File: src/rtl/mcdf_formatter.sv
// Single-packet formatter: buffers len words from one arbiter channel, requests the bus, then streams them with framing.
// Backpressure: fmt_ready drops while another channel is selected and during REQ/SEND; optional FMT_PARITY_EN adds fmt_parity.
module mcdf_formatter #(
  parameter int FIFO_WIDE = 32,
  parameter int BUF_DEPTH = 32
) (
  input  logic                 clk,
  input  logic                 rst_n,
  input  logic [1:0]           arb_ch_chosen,
  input  logic [FIFO_WIDE-1:0] arb_data_in,
  input  logic                 arb_valid,
  output logic                 fmt_ready,
  input  logic [1:0]           fmt_ch0_len,
  input  logic [1:0]           fmt_ch1_len,
  input  logic [1:0]           fmt_ch2_len,
  input  logic                 fmt_grant,
  output logic                 fmt_req,
  output logic                 fmt_send,
  output logic                 fmt_start,
  output logic                 fmt_end,
  output logic [FIFO_WIDE-1:0] fmt_data,
  output logic [1:0]           fmt_chid,
  output logic [5:0]           fmt_length
`ifdef FMT_PARITY_EN
  ,
  output logic                 fmt_parity
`endif
);

  localparam int AW = $clog2(BUF_DEPTH);

  typedef enum logic [1:0] {IDLE, COLLECT, REQ, SEND} state_t;

  state_t               state;
  logic [1:0]           chid_q;
  logic [5:0]           len_q;
  logic [5:0]           cnt;
  logic [AW-1:0]        wr_ptr;
  logic [AW-1:0]        rd_ptr;
  logic [AW-1:0]        wr_idx;
  logic [FIFO_WIDE-1:0] buf_mem [BUF_DEPTH];
  logic [1:0]           sel_code;
  logic [5:0]           sel_len;
  logic                 xfer;

  always_comb begin
    sel_code = fmt_ch2_len;
    case (arb_ch_chosen)
      2'd0:    sel_code = fmt_ch0_len;
      2'd1:    sel_code = fmt_ch1_len;
      default: sel_code = fmt_ch2_len;
    endcase
    sel_len = 6'd4 << sel_code;
  end

  // chid_q never holds 2'b11, so the "none" selection is rejected while collecting.
  assign fmt_ready = rst_n && ((state == IDLE) ||
                               (state == COLLECT && arb_ch_chosen == chid_q));
  assign xfer      = fmt_ready && arb_valid && (arb_ch_chosen != 2'b11);
  assign wr_idx    = (state == IDLE) ? '0 : wr_ptr;

  always_ff @(posedge clk) begin
    if (xfer) buf_mem[wr_idx] <= arb_data_in;
  end

  always_ff @(posedge clk or negedge rst_n) begin
    if (!rst_n) begin
      state      <= IDLE;
      chid_q     <= '0;
      len_q      <= '0;
      cnt        <= '0;
      wr_ptr     <= '0;
      rd_ptr     <= '0;
      fmt_req    <= 1'b0;
      fmt_send   <= 1'b0;
      fmt_start  <= 1'b0;
      fmt_end    <= 1'b0;
      fmt_data   <= '0;
      fmt_chid   <= '0;
      fmt_length <= '0;
`ifdef FMT_PARITY_EN
      fmt_parity <= 1'b0;
`endif
    end else begin
      case (state)
        IDLE: begin
          if (xfer) begin
            chid_q     <= arb_ch_chosen;
            len_q      <= sel_len;
            fmt_chid   <= arb_ch_chosen;
            fmt_length <= sel_len;
            cnt        <= 6'd1;
            wr_ptr     <= AW'(1);
            state      <= COLLECT;
          end
        end
        COLLECT: begin
          if (xfer) begin
            cnt    <= cnt + 6'd1;
            wr_ptr <= wr_ptr + AW'(1);
            if (cnt + 6'd1 == len_q) begin
              state   <= REQ;
              fmt_req <= 1'b1;
            end
          end
        end
        REQ: begin
          // Word 0 is loaded on the grant edge so the first send cycle carries data.
          if (fmt_grant) begin
            state     <= SEND;
            fmt_req   <= 1'b0;
            fmt_send  <= 1'b1;
            fmt_start <= 1'b1;
            fmt_end   <= (len_q == 6'd1);
            fmt_data  <= buf_mem[AW'(0)];
            cnt       <= '0;
            rd_ptr    <= '0;
`ifdef FMT_PARITY_EN
            fmt_parity <= ^buf_mem[AW'(0)];
`endif
          end
        end
        SEND: begin
          if (cnt == len_q - 6'd1) begin
            state     <= IDLE;
            fmt_send  <= 1'b0;
            fmt_start <= 1'b0;
            fmt_end   <= 1'b0;
            fmt_data  <= '0;
`ifdef FMT_PARITY_EN
            fmt_parity <= 1'b0;
`endif
          end else begin
            cnt       <= cnt + 6'd1;
            rd_ptr    <= rd_ptr + AW'(1);
            fmt_start <= 1'b0;
            fmt_end   <= (cnt + 6'd1 == len_q - 6'd1);
            fmt_data  <= buf_mem[rd_ptr + AW'(1)];
`ifdef FMT_PARITY_EN
            fmt_parity <= ^buf_mem[rd_ptr + AW'(1)];
`endif
          end
        end
        default: state <= IDLE;
      endcase
    end
  end

endmodule

File: config.mk
export PLATFORM = asap7
export DESIGN_NAME = mcdf_formatter
export DESIGN_NICKNAME = d
export VERILOG_FILES = /design/src/rtl/mcdf_formatter.sv
export SDC_FILE = /design/constraint.sdc
export NUM_CORES = 1
export LEC_CHECK = 0
export BUFFER_PORTS_ARGS = -buffer_cell BUFx2_ASAP7_75t_R
export CELL_PAD_IN_SITES_DETAIL_PLACEMENT = 1
export CELL_PAD_IN_SITES_GLOBAL_PLACEMENT = 2
export CORE_MARGIN = 1
export CORE_UTILIZATION = 40
export CORNER = TC
export CTS_BUF_LIST = BUFx8_ASAP7_75t_R
export CTS_CLUSTER_DIAMETER = 8
export DETAILED_ROUTE_END_ITERATION = 8
export PLACE_DENSITY_LB_ADDON = 0.1
export SLEW_MARGIN = 20
export SYNTH_ARGS = -nofsm -noshare
export SYNTH_HDL_FRONTEND = slang
export SYNTH_SLANG_ARGS = --single-unit
File: constraint.sdc
# times in ps, capacitances in fF
create_clock -name clk -period 300 [get_ports clk]
set_clock_uncertainty 10 [all_clocks]
set_input_delay 15 -clock clk [delete_from_list [all_inputs] [get_ports clk]]
set_output_delay 15 -clock clk [all_outputs]
set_load 2 [all_outputs]
* Word-level counts from Yosys, hierarchy flattened
Memory sizes are Yosys's and may differ from the RTL's. Cells that the tools add are included. Widths: inputs -> output; s select.
Cells by class: mux-type cells 35, add/subtract/negate cells 4, equality and inequality tests 16, reductions and logical operators 18, shift-type cells 1
Operator list (number):
- $mux 32 | 2
- $pmux 32 s2 | 1
- $mux 5 | 5
- $mux 6 | 4
- $pmux 6 s4 | 1
- $pmux 5 s2 | 2
- $eq 6x6->1 | 3
- $ne 2x2->1 const B | 6
- $add 5x1->5 const B | 2
- $mux 2 | 5
- $mux 1 | 9
- $reduce_and 3->1 | 3
- $pmux 1 s2 | 4
- $pmux 2 s4 | 1
- $reduce_and 4->1 | 2
- $add 6x1->6 const B | 1
- $eq 6x1->1 const B | 1
- $reduce_bool 2->1 | 3
- $shl 3x2->6 const A | 1
- $sub 6x1->6 const B | 1
- $reduce_and 5->1 | 1
- $eq 2x1->1 const B | 2
- $eq 2x2->1 const B | 2
- $logic_and 1x1->1 | 4
- other kinds (6) | 8
Storage, ports and cells: output and inout port bits 45, register bits after elaboration 62, memories 1, logic and storage cells 86, RAM bits 1024
Memories:
- buf_mem | depth 32, width 32, rd ports 2, clocked after Yosys merged registers in 0, wr ports 1, line 41 | logic [FIFO_WIDE-1:0] buf_mem [BUF_DEPTH];

* Depth between registers and ports, before layout
Gate-level depths: netlist of the first run.
word-level depth 8, mapped depth 11, gate-level depth less buffers 6

* Worst setup path after synthesis of the first run
Ideal clock, no wire load.
path type register to register, start point register len_q[2], end point register fmt_data[10], setup time 19.2 ps, data required time 270.8 ps, stages on the path, launching flop included 9, setup slack -39.1 ps, arrival time 309.9 ps, clock period less this slack 339.1 ps, buffers on the path 2, cells stage by stage DFFASRHQNx1 XNOR2x2 XNOR2x2 OA211x2 OAI21x1 AND2x2 BUFx3 BUFx6f AO31x2
Between the ends: longest elaborated chain between the ends 4
RTL lines:
- start: declaration | line 36 | logic [5:0] len_q;
- start signal: assignment | line 89 | len_q <= sel_len;
- $sub 6x1->6 | line 124 | if (cnt == len_q - 6'd1) begin
- $eq 6x6->1 | line 124
- $mux 32 | line 124
- $pmux 32 s2 | line 85 | case (state)
- end signal: assignment | line 115 | fmt_data <= buf_mem[AW'(0)];
- end signal: assignment | line 138 | fmt_data <= buf_mem[rd_ptr + AW'(1)];
- end: declaration | line 21 | output logic [FIFO_WIDE-1:0] fmt_data,
Every way passes these cells. A chain may end at the register's enable or synchronous reset.

* Worst setup path in the final report of the first run
start point register chid_q[1], end point memory buf_mem[19][0]
Between the ends: longest elaborated chain between the ends 8
RTL lines:
- start: declaration | line 35 | logic [1:0] chid_q;
- start signal: assignment | line 88 | chid_q <= arb_ch_chosen;
- $eq 2x2->1 | line 58 | (state == COLLECT && arb_ch_chosen == chid_q));
- $logic_and 1x1->1 | line 58
- $logic_or 1x1->1 | line 57 | assign fmt_ready = rst_n && ((state == IDLE) ||
- $logic_and 1x1->1 | line 57
- $logic_and 1x1->1 (2 in series) | line 59 | assign xfer = fmt_ready && arb_valid && (arb_ch_chosen != 2'b11);
- $mux 1 | line 63 | if (xfer) buf_mem[wr_idx] <= arb_data_in;
- $mux 1 (not written as such) | line 63
- end: declaration | line 41
Every way passes these cells.

==> run metrics, run 1 <==
status=complete, but fails checks; failing checks=negative setup slack; antenna viol nets, final=0; max cap viols=0; placed cell area=809.2 sq um; number of placement rows=160; VDD IR-drop max=0.006423 V; critical path's top delay family=simple AND/OR/NAND/NOR gates; gr usage total=13.07%; top-area cell type share of the netlist area=39.76%; Die Span Y=45.33 um; post-synthesis cell count=5417; synth warn=1; sequential area share after synthesis=42.78%; Setup crit end=buf_mem[19][0]$_DFFE_PP_; slew of the pin with the lowest slew margin=207.7 ps; dpl cells=5968; Ports=89; reg2reg end=buf_mem[19][0]$_DFFE_PP_; first-pass GRT wire length=32250 um; die width=45.33 um; share of layout cells above drive strength 1=54.81%; synth unique cells=50; syn_area_per_cell=0.1387 sq um; CP Launch Point=chid_q[1]$_DFFE_PN0P_; RSZ-0062 raised after global routing=true; WL M2=9614 um; clock slew at reported path FFs=15 ps; Layout Cells excl Fill=6553; FFs w/ async S/R, synth=5.535%; Post-synth top flop=DFFHQNx1; WP buf/inv=2; Final Cycle Share=125.5%; Pleak=1102 nW; fin crit period=376.4 ps; Vias/cell=8.429; root buffer cell=BUFx8; M3 Use GR=28.42%; Final setup violation count=1075; worst path required time=384 ps; Worst Setup End Kind=register; reg2reg path depth=8; CP max stage delay=63 ps; Antenna Cells=0; routability cong.=0.5664; Detailed Route WL=23930 um; Vias=55235; first drt pass iteration count=5; Synth Cell Area=751.1 sq um; I/O Buffers=86; Final Cell Area=907.0 sq um; Final Hold Fails=0; most used routing layer=M2; HP Class=in -> reg; critical path arrival=460 ps; FF-to-FF Start=chid_q[1]$_DFFE_PN0P_; routed len/inst=3.652 um; GRT overflow=0; top area cells in the synthesized netlist=DFFHQNx1 40%, OA21x2 16%, NAND2x1 11%; clock net sink count=1084; Slew Viols, Final=0; TritonCTS clock tree=built; WL M3=12370 um; Max Freq=2657 MHz; R2R Setup Slk=-76 ps; worst setup slack after layout=-76.43 ps; Slew headroom=35.09%; pre-CTS WS=-74.00 ps; CP Cell Sequence=XOR2x2, AO21x2, NAND2x2, BUFx6f, OR3x2, BUFx4, NAND2x1, OA21x2; vias in the first global route=48228; M2 Use GR=30.83%; CTS max path bufs=3; Post-Route Utilization=48.54%; Worst path slowest cell=DFFASRHQNx1; DP HPWL=15110 um; initial DRC count=936; CP Launch Type=register; Synth area leader=DFFHQNx1; Hold Crit Depth=4; CTS Buf Count=144; M4 GRT Util=2.000%; final net count=6083; Setup TNS=-54120 ps; initial core utilization=40.20%; clock insertion delay at the later pin of the skew report=112 ps; Layout area overhead=20.76%; crit-path max FO=8; worst setup path class=reg -> reg; Core ar.=1869 sq um; CP Depth=8; full die area=2055 sq um; M4 wire len=1511 um; PD cells=16900 nW/um^2; post-synthesis register bit count=1084; largest net degree at the start of global routing=43; H-tree levels=4; Residual DRC=0
## worst min path at each step
stage                          endpoint                 start
2_1_floorplan     chid_q[0]$_DFFE_PN0P_                 rst_n
3_3_place_gp       fmt_send$_DFFE_PN0P_  fmt_send$_DFFE_PN0P_
3_5_place_dp       fmt_send$_DFFE_PN0P_  fmt_send$_DFFE_PN0P_
4_1_cts        buf_mem[4][20]$_DFFE_PP_       arb_data_in[20]
5_1_grt        buf_mem[7][20]$_DFFE_PP_       arb_data_in[20]
6_report       buf_mem[7][20]$_DFFE_PP_       arb_data_in[20]
## routing by layer
| layer | part of all wire, % | vias to the layer above |
|---|---|---|
| M2 | 40 | 32635 |
| M3 | 52 | 2392 |
| M7 | 0 | - |
| M6 | 0 | 0 |
| M4 | 6.3 | 326 |
| M1 | - | 19878 |
| M5 | 1.8 | 4 |
## cells by family (layout without fill, tap and decap cells)
| kind of cell | count (synthesis) | in the layout | share of synthesized area (%) |
|---|---|---|---|
| xor gates and xnor gates | 18 | 19 | 0.3863 |
| other | 2 | 62 | 0.01165 |
| DFF | 1084 | 1084 | 42.78 |
| and+or+nand+nor | 1642 | 1642 | 19.70 |
| buffers and inverters | 681 | 1355 | 7.260 |
| AOI/OAI and AO/OA | 1990 | 1990 | 29.86 |
## cell usage after synthesis (2+ instances only)
cell         count
DFFHQNx1      1024
NOR3x1           2
AO21x1         258
OR3x1           55
NAND2x2          7
OR2x2           83
INVx2            2
BUFx2          327
OAI22x1         49
AO31x2          32
OR5x1            2
NOR3x2           2
OA211x2         73
OA22x2          14
OA31x2           9
AOI21x1         48
AOI221x1         7
NAND3x1         28
BUFx6f         109
AOI211x1         6
AND3x1          94
OR4x1           63
AOI22x1          7
AO221x1        143
AO222x2         14
OA21x2        1179
INVx1          151
OAI21x1         29
AND4x1          14
NAND2x1        917
AO22x1          61
XOR2x2           5
NOR2x1         139
BUFx3           91
XNOR2x2         12
AND2x2         231
AO32x1          31
DFFASRHQNx1     60
AO211x2         28
## cell usage in the layout (no fill, tap or decap), types with 48 or more instances in the layout
master / count
BUFx12f: 138
BUFx2: 224
OA211x2: 73
OR4x1: 63
AO221x1: 143
BUFx8: 183
OR2x2: 83
AO21x1: 257
AOI21x1: 48
NAND2x2: 510
OA21x2: 1179
DFFASRHQNx1: 60
DFFHQNx1: 1024
AO22x1: 57
NAND2x1: 414
NOR2x1: 131
AND2x2: 219
OAI22x1: 49
INVx1: 209
AND3x1: 92
BUFx3: 249
OR3x1: 48
BUFx6f: 255
TIEHIx1: 60
## layout make-up
cell class / instances / area [sq um]
fill: 11250 / 961.6
multi-input combinational: 3651 / 406.7
tap: 401 / 11.69
clock buffer: 181 / 31.67
inverter: 153 / 6.853
tie: 62 / 2.712
clock inverter: 78 / 3.835
sequential: 1084 / 321.3
timing repair buffer: 943 / 122.3
## metrics by stage
stage                     total power [mW]  hold slack [ps]
final                                15.33            11.35
after global routing                 15.75            2.961
after CTS                            15.22           0.2526
after detailed placement             11.37            49.11
after global placement               11.34            48.51
after floorplan                      10.55           -16.16
## where the power goes
part	switching, mW	total, mW	leakage, nW	internal [mW]
Combinational	1.93	4.83	826	2.90
Sequential	0.847	6.77	230	5.92
Clock	1.65	3.73	45.9	2.08
## worst min-delay path: stages
cell and delay (ps):
BUFx2 15, BUFx2 20, BUFx2 48, OA21x2 40
## state kept, by name, summed over array words and instances, names as in the netlist
signal     flops
cnt            6
state          2
chid_q         2
fmt_start      1
buf_mem     1024
fmt_data      32
len_q          4
fmt_send       1
fmt_end        1
wr_ptr         5
rd_ptr         5
fmt_req        1
## timing repair
item / in CTS / in global routing
pin swaps: 57 / 66
setup endpoints to repair: 1069 / 1080
hold endpoints to repair: 1099 / 0
setup buffers: 58 / 51
gates cloned: 51 / 38
gates resized for setup: 340 / 231
hold buffers: 135 / 0
Power figures use the tool's default switching activity.
==> run 2: changes to the inputs <==
Settings changed: PLACE_DENSITY_LB_ADDON 0.1 to 0.2.
==> run 2 against run 1 <==
  * The run still ends with negative setup slack unresolved
  * Design area increased by 1.4%
  * Total power shrank 1.2%
  * Sequential cell count unchanged
  * Non-clock buffer count increased by 49
  * Register-to-register slack lost 2 ps
  * Critical path depth stayed put
  * Global-route usage is 0.12 points lower
  * Die area stayed put
  * Cell count rose by 0.43%
  * Wire length is 1.1% lower
  * Critical path type unchanged
  * Largest cell class unchanged
==> run metrics, run 2 (synthesis gave the netlist of run 1 again) <==
status=complete, but fails checks; failing checks=negative setup slack; Final Cycle Share=126.1%; Final Cell Area=919.3 sq um; most common cell after layout, fill and taps aside=OA21x2; worst setup path class=reg -> reg; critical path's top delay family=simple AND/OR/NAND/NOR gates; first-pass GRT wire length=32130 um; most frequent cells in the layout=1179 x OA21x2, 1024 x DFFHQNx1, 575 x NAND2x2, 352 x NAND2x1, 272 x BUFx3; H-tree levels=4; HP Class=in -> reg; Slew Viols, Final=0; RSZ-0062 raised after global routing=true; Vias/cell=8.427; TritonCTS clock tree=built; pre-CTS WS=-73.36 ps; Vias=55461; Die Span Y=45.33 um; Antenna Cells=0; Detailed Route WL=23670 um; I/O Buffers=86; CTS Buf Count=139; Worst Setup End Kind=register; number of placement rows=160; CP Launch Type=register; antenna viol nets, final=0; initial DRC count=984; share of layout cells above drive strength 1=56.72%; worst setup slack after layout=-78.32 ps; routed len/inst=3.597 um; worst path required time=378 ps; slew of the pin with the lowest slew margin=179.5 ps; CP max stage delay=67 ps; area occupied by registers=321.3 sq um; Final setup violation count=1079; Slew headroom=43.91%; gr usage total=12.95%; GRT overflow=0; Max Freq=2643 MHz; crit-path max FO=37; Residual DRC=0; full die area=2055 sq um; clock net sink count=1084; Top reg by flops=buf_mem; first drt pass iteration count=4; Ports=89; Filler cells=11240; final net count=6130; multi-input logic area=412.9 sq um; largest net degree at the start of global routing=61; clock slew at reported path FFs=16 ps; CP Cell Sequence=BUFx6f, NOR3x2, BUFx10, AND2x4, OR4x1, AO221x1, NAND3x1, AO31x2; vias in the first global route=48667; root buffer cell=BUFx8; WP buf/inv=2; placed cell area=810.2 sq um; Pleak=1137 nW; initial core utilization=40.20%; max cap viols=0; biggest regs=buf_mem (1024), fmt_data (32), cnt (6); critical path arrival=456 ps; DP HPWL=14690 um; Final Hold Fails=0; clock insertion delay at the later pin of the skew report=109 ps; max reg flops=1024; PD cells=16480 nW/um^2; VDD IR-drop max=0.007406 V; routability cong.=0.5746; Core ar.=1869 sq um; Layout area overhead=22.40%; CTS max path bufs=3; fin crit period=378.3 ps; die width=45.33 um; Worst path slowest cell=DFFASRHQNx1
run 2: per-layer routing:
layer | vias to the layer above | GRT usage, % | wire length, um
M2 | 32614 | 30.46 | 9383
M5 | 2 | 2.299 | 564
M1 | 19957 | - | -
M4 | 345 | 2.591 | 1811
M7 | - | 0 | 4
M3 | 2541 | 27.43 | 11910
M6 | 2 | 0 | 0
run 2: repair_timing:
action	4_1_cts	5_1_grt
gates cloned	59	35
pin swaps	56	64
setup buffers	70	77
setup endpoints to repair	1073	1079
endpoints found under the hold margin	1109	1
resized for setup	468	323
hold buffers	137	1
run 2: layout make-up:
cell class | instances | share of cell area (%)
multi-input combinational | 3654 | 44.91
sequential | 1084 | 34.95
timing repair buffer | 992 | 14.34
clock buffer | 162 | 3.083
tap | 401 | 1.272
inverter | 153 | 0.7454
clock inverter | 73 | 0.3949
tie | 62 | 0.2950
run 2: final timing paths:
kind / cells after the start / slack [ps] / from / to
worst min-delay path: 4 / 9 / arb_data_in[6] / buf_mem[15][6]$_DFFE_PP_
worst max register to register: 8 / -78 / rd_ptr[1]$_DFFE_PN0P_ / fmt_data[21]$_DFFE_PN0P_
worst min register to register: 1 / 48 / fmt_send$_DFFE_PN0P_ / fmt_send$_DFFE_PN0P_
worst max-delay path: 8 / -78 / rd_ptr[1]$_DFFE_PN0P_ / fmt_data[21]$_DFFE_PN0P_
min in group asynchronous: 6 / 13 / rst_n / fmt_data[14]$_DFFE_PN0P_
max in group asynchronous: 6 / 199 / rst_n / fmt_data[29]$_DFFE_PN0P_
run 2: power by group:
part	internal, mW	switching [mW]
Sequential	5.92	0.868
Clock	1.87	1.61
Combinational	2.96	1.92
Total	10.8	4.40
run 2: tightest hold or removal path: stages:
cell,delay (ps)
BUFx2,15
BUFx2,19
BUFx2,53
OA21x2,38
run 2: metrics by stage:
stage / cells / hold WS [ps] / util [%] / total power, mW / setup TNS [ps]
finish: 6581 / 9.485 / 49.20 / 15.15 / -53694
global route: 6581 / 1.725 / 49.20 / 15.57 / -60215
CTS: 6484 / 0.2044 / 47.74 / 15.04 / -44255
detailed placement: 5984 / 49.76 / 43.36 / 11.39 / -47335
global placement: 5984 / 48.49 / 43.36 / 11.35 / -45460
floorplan: 5477 / -16.16 / - / 10.55 / -14607
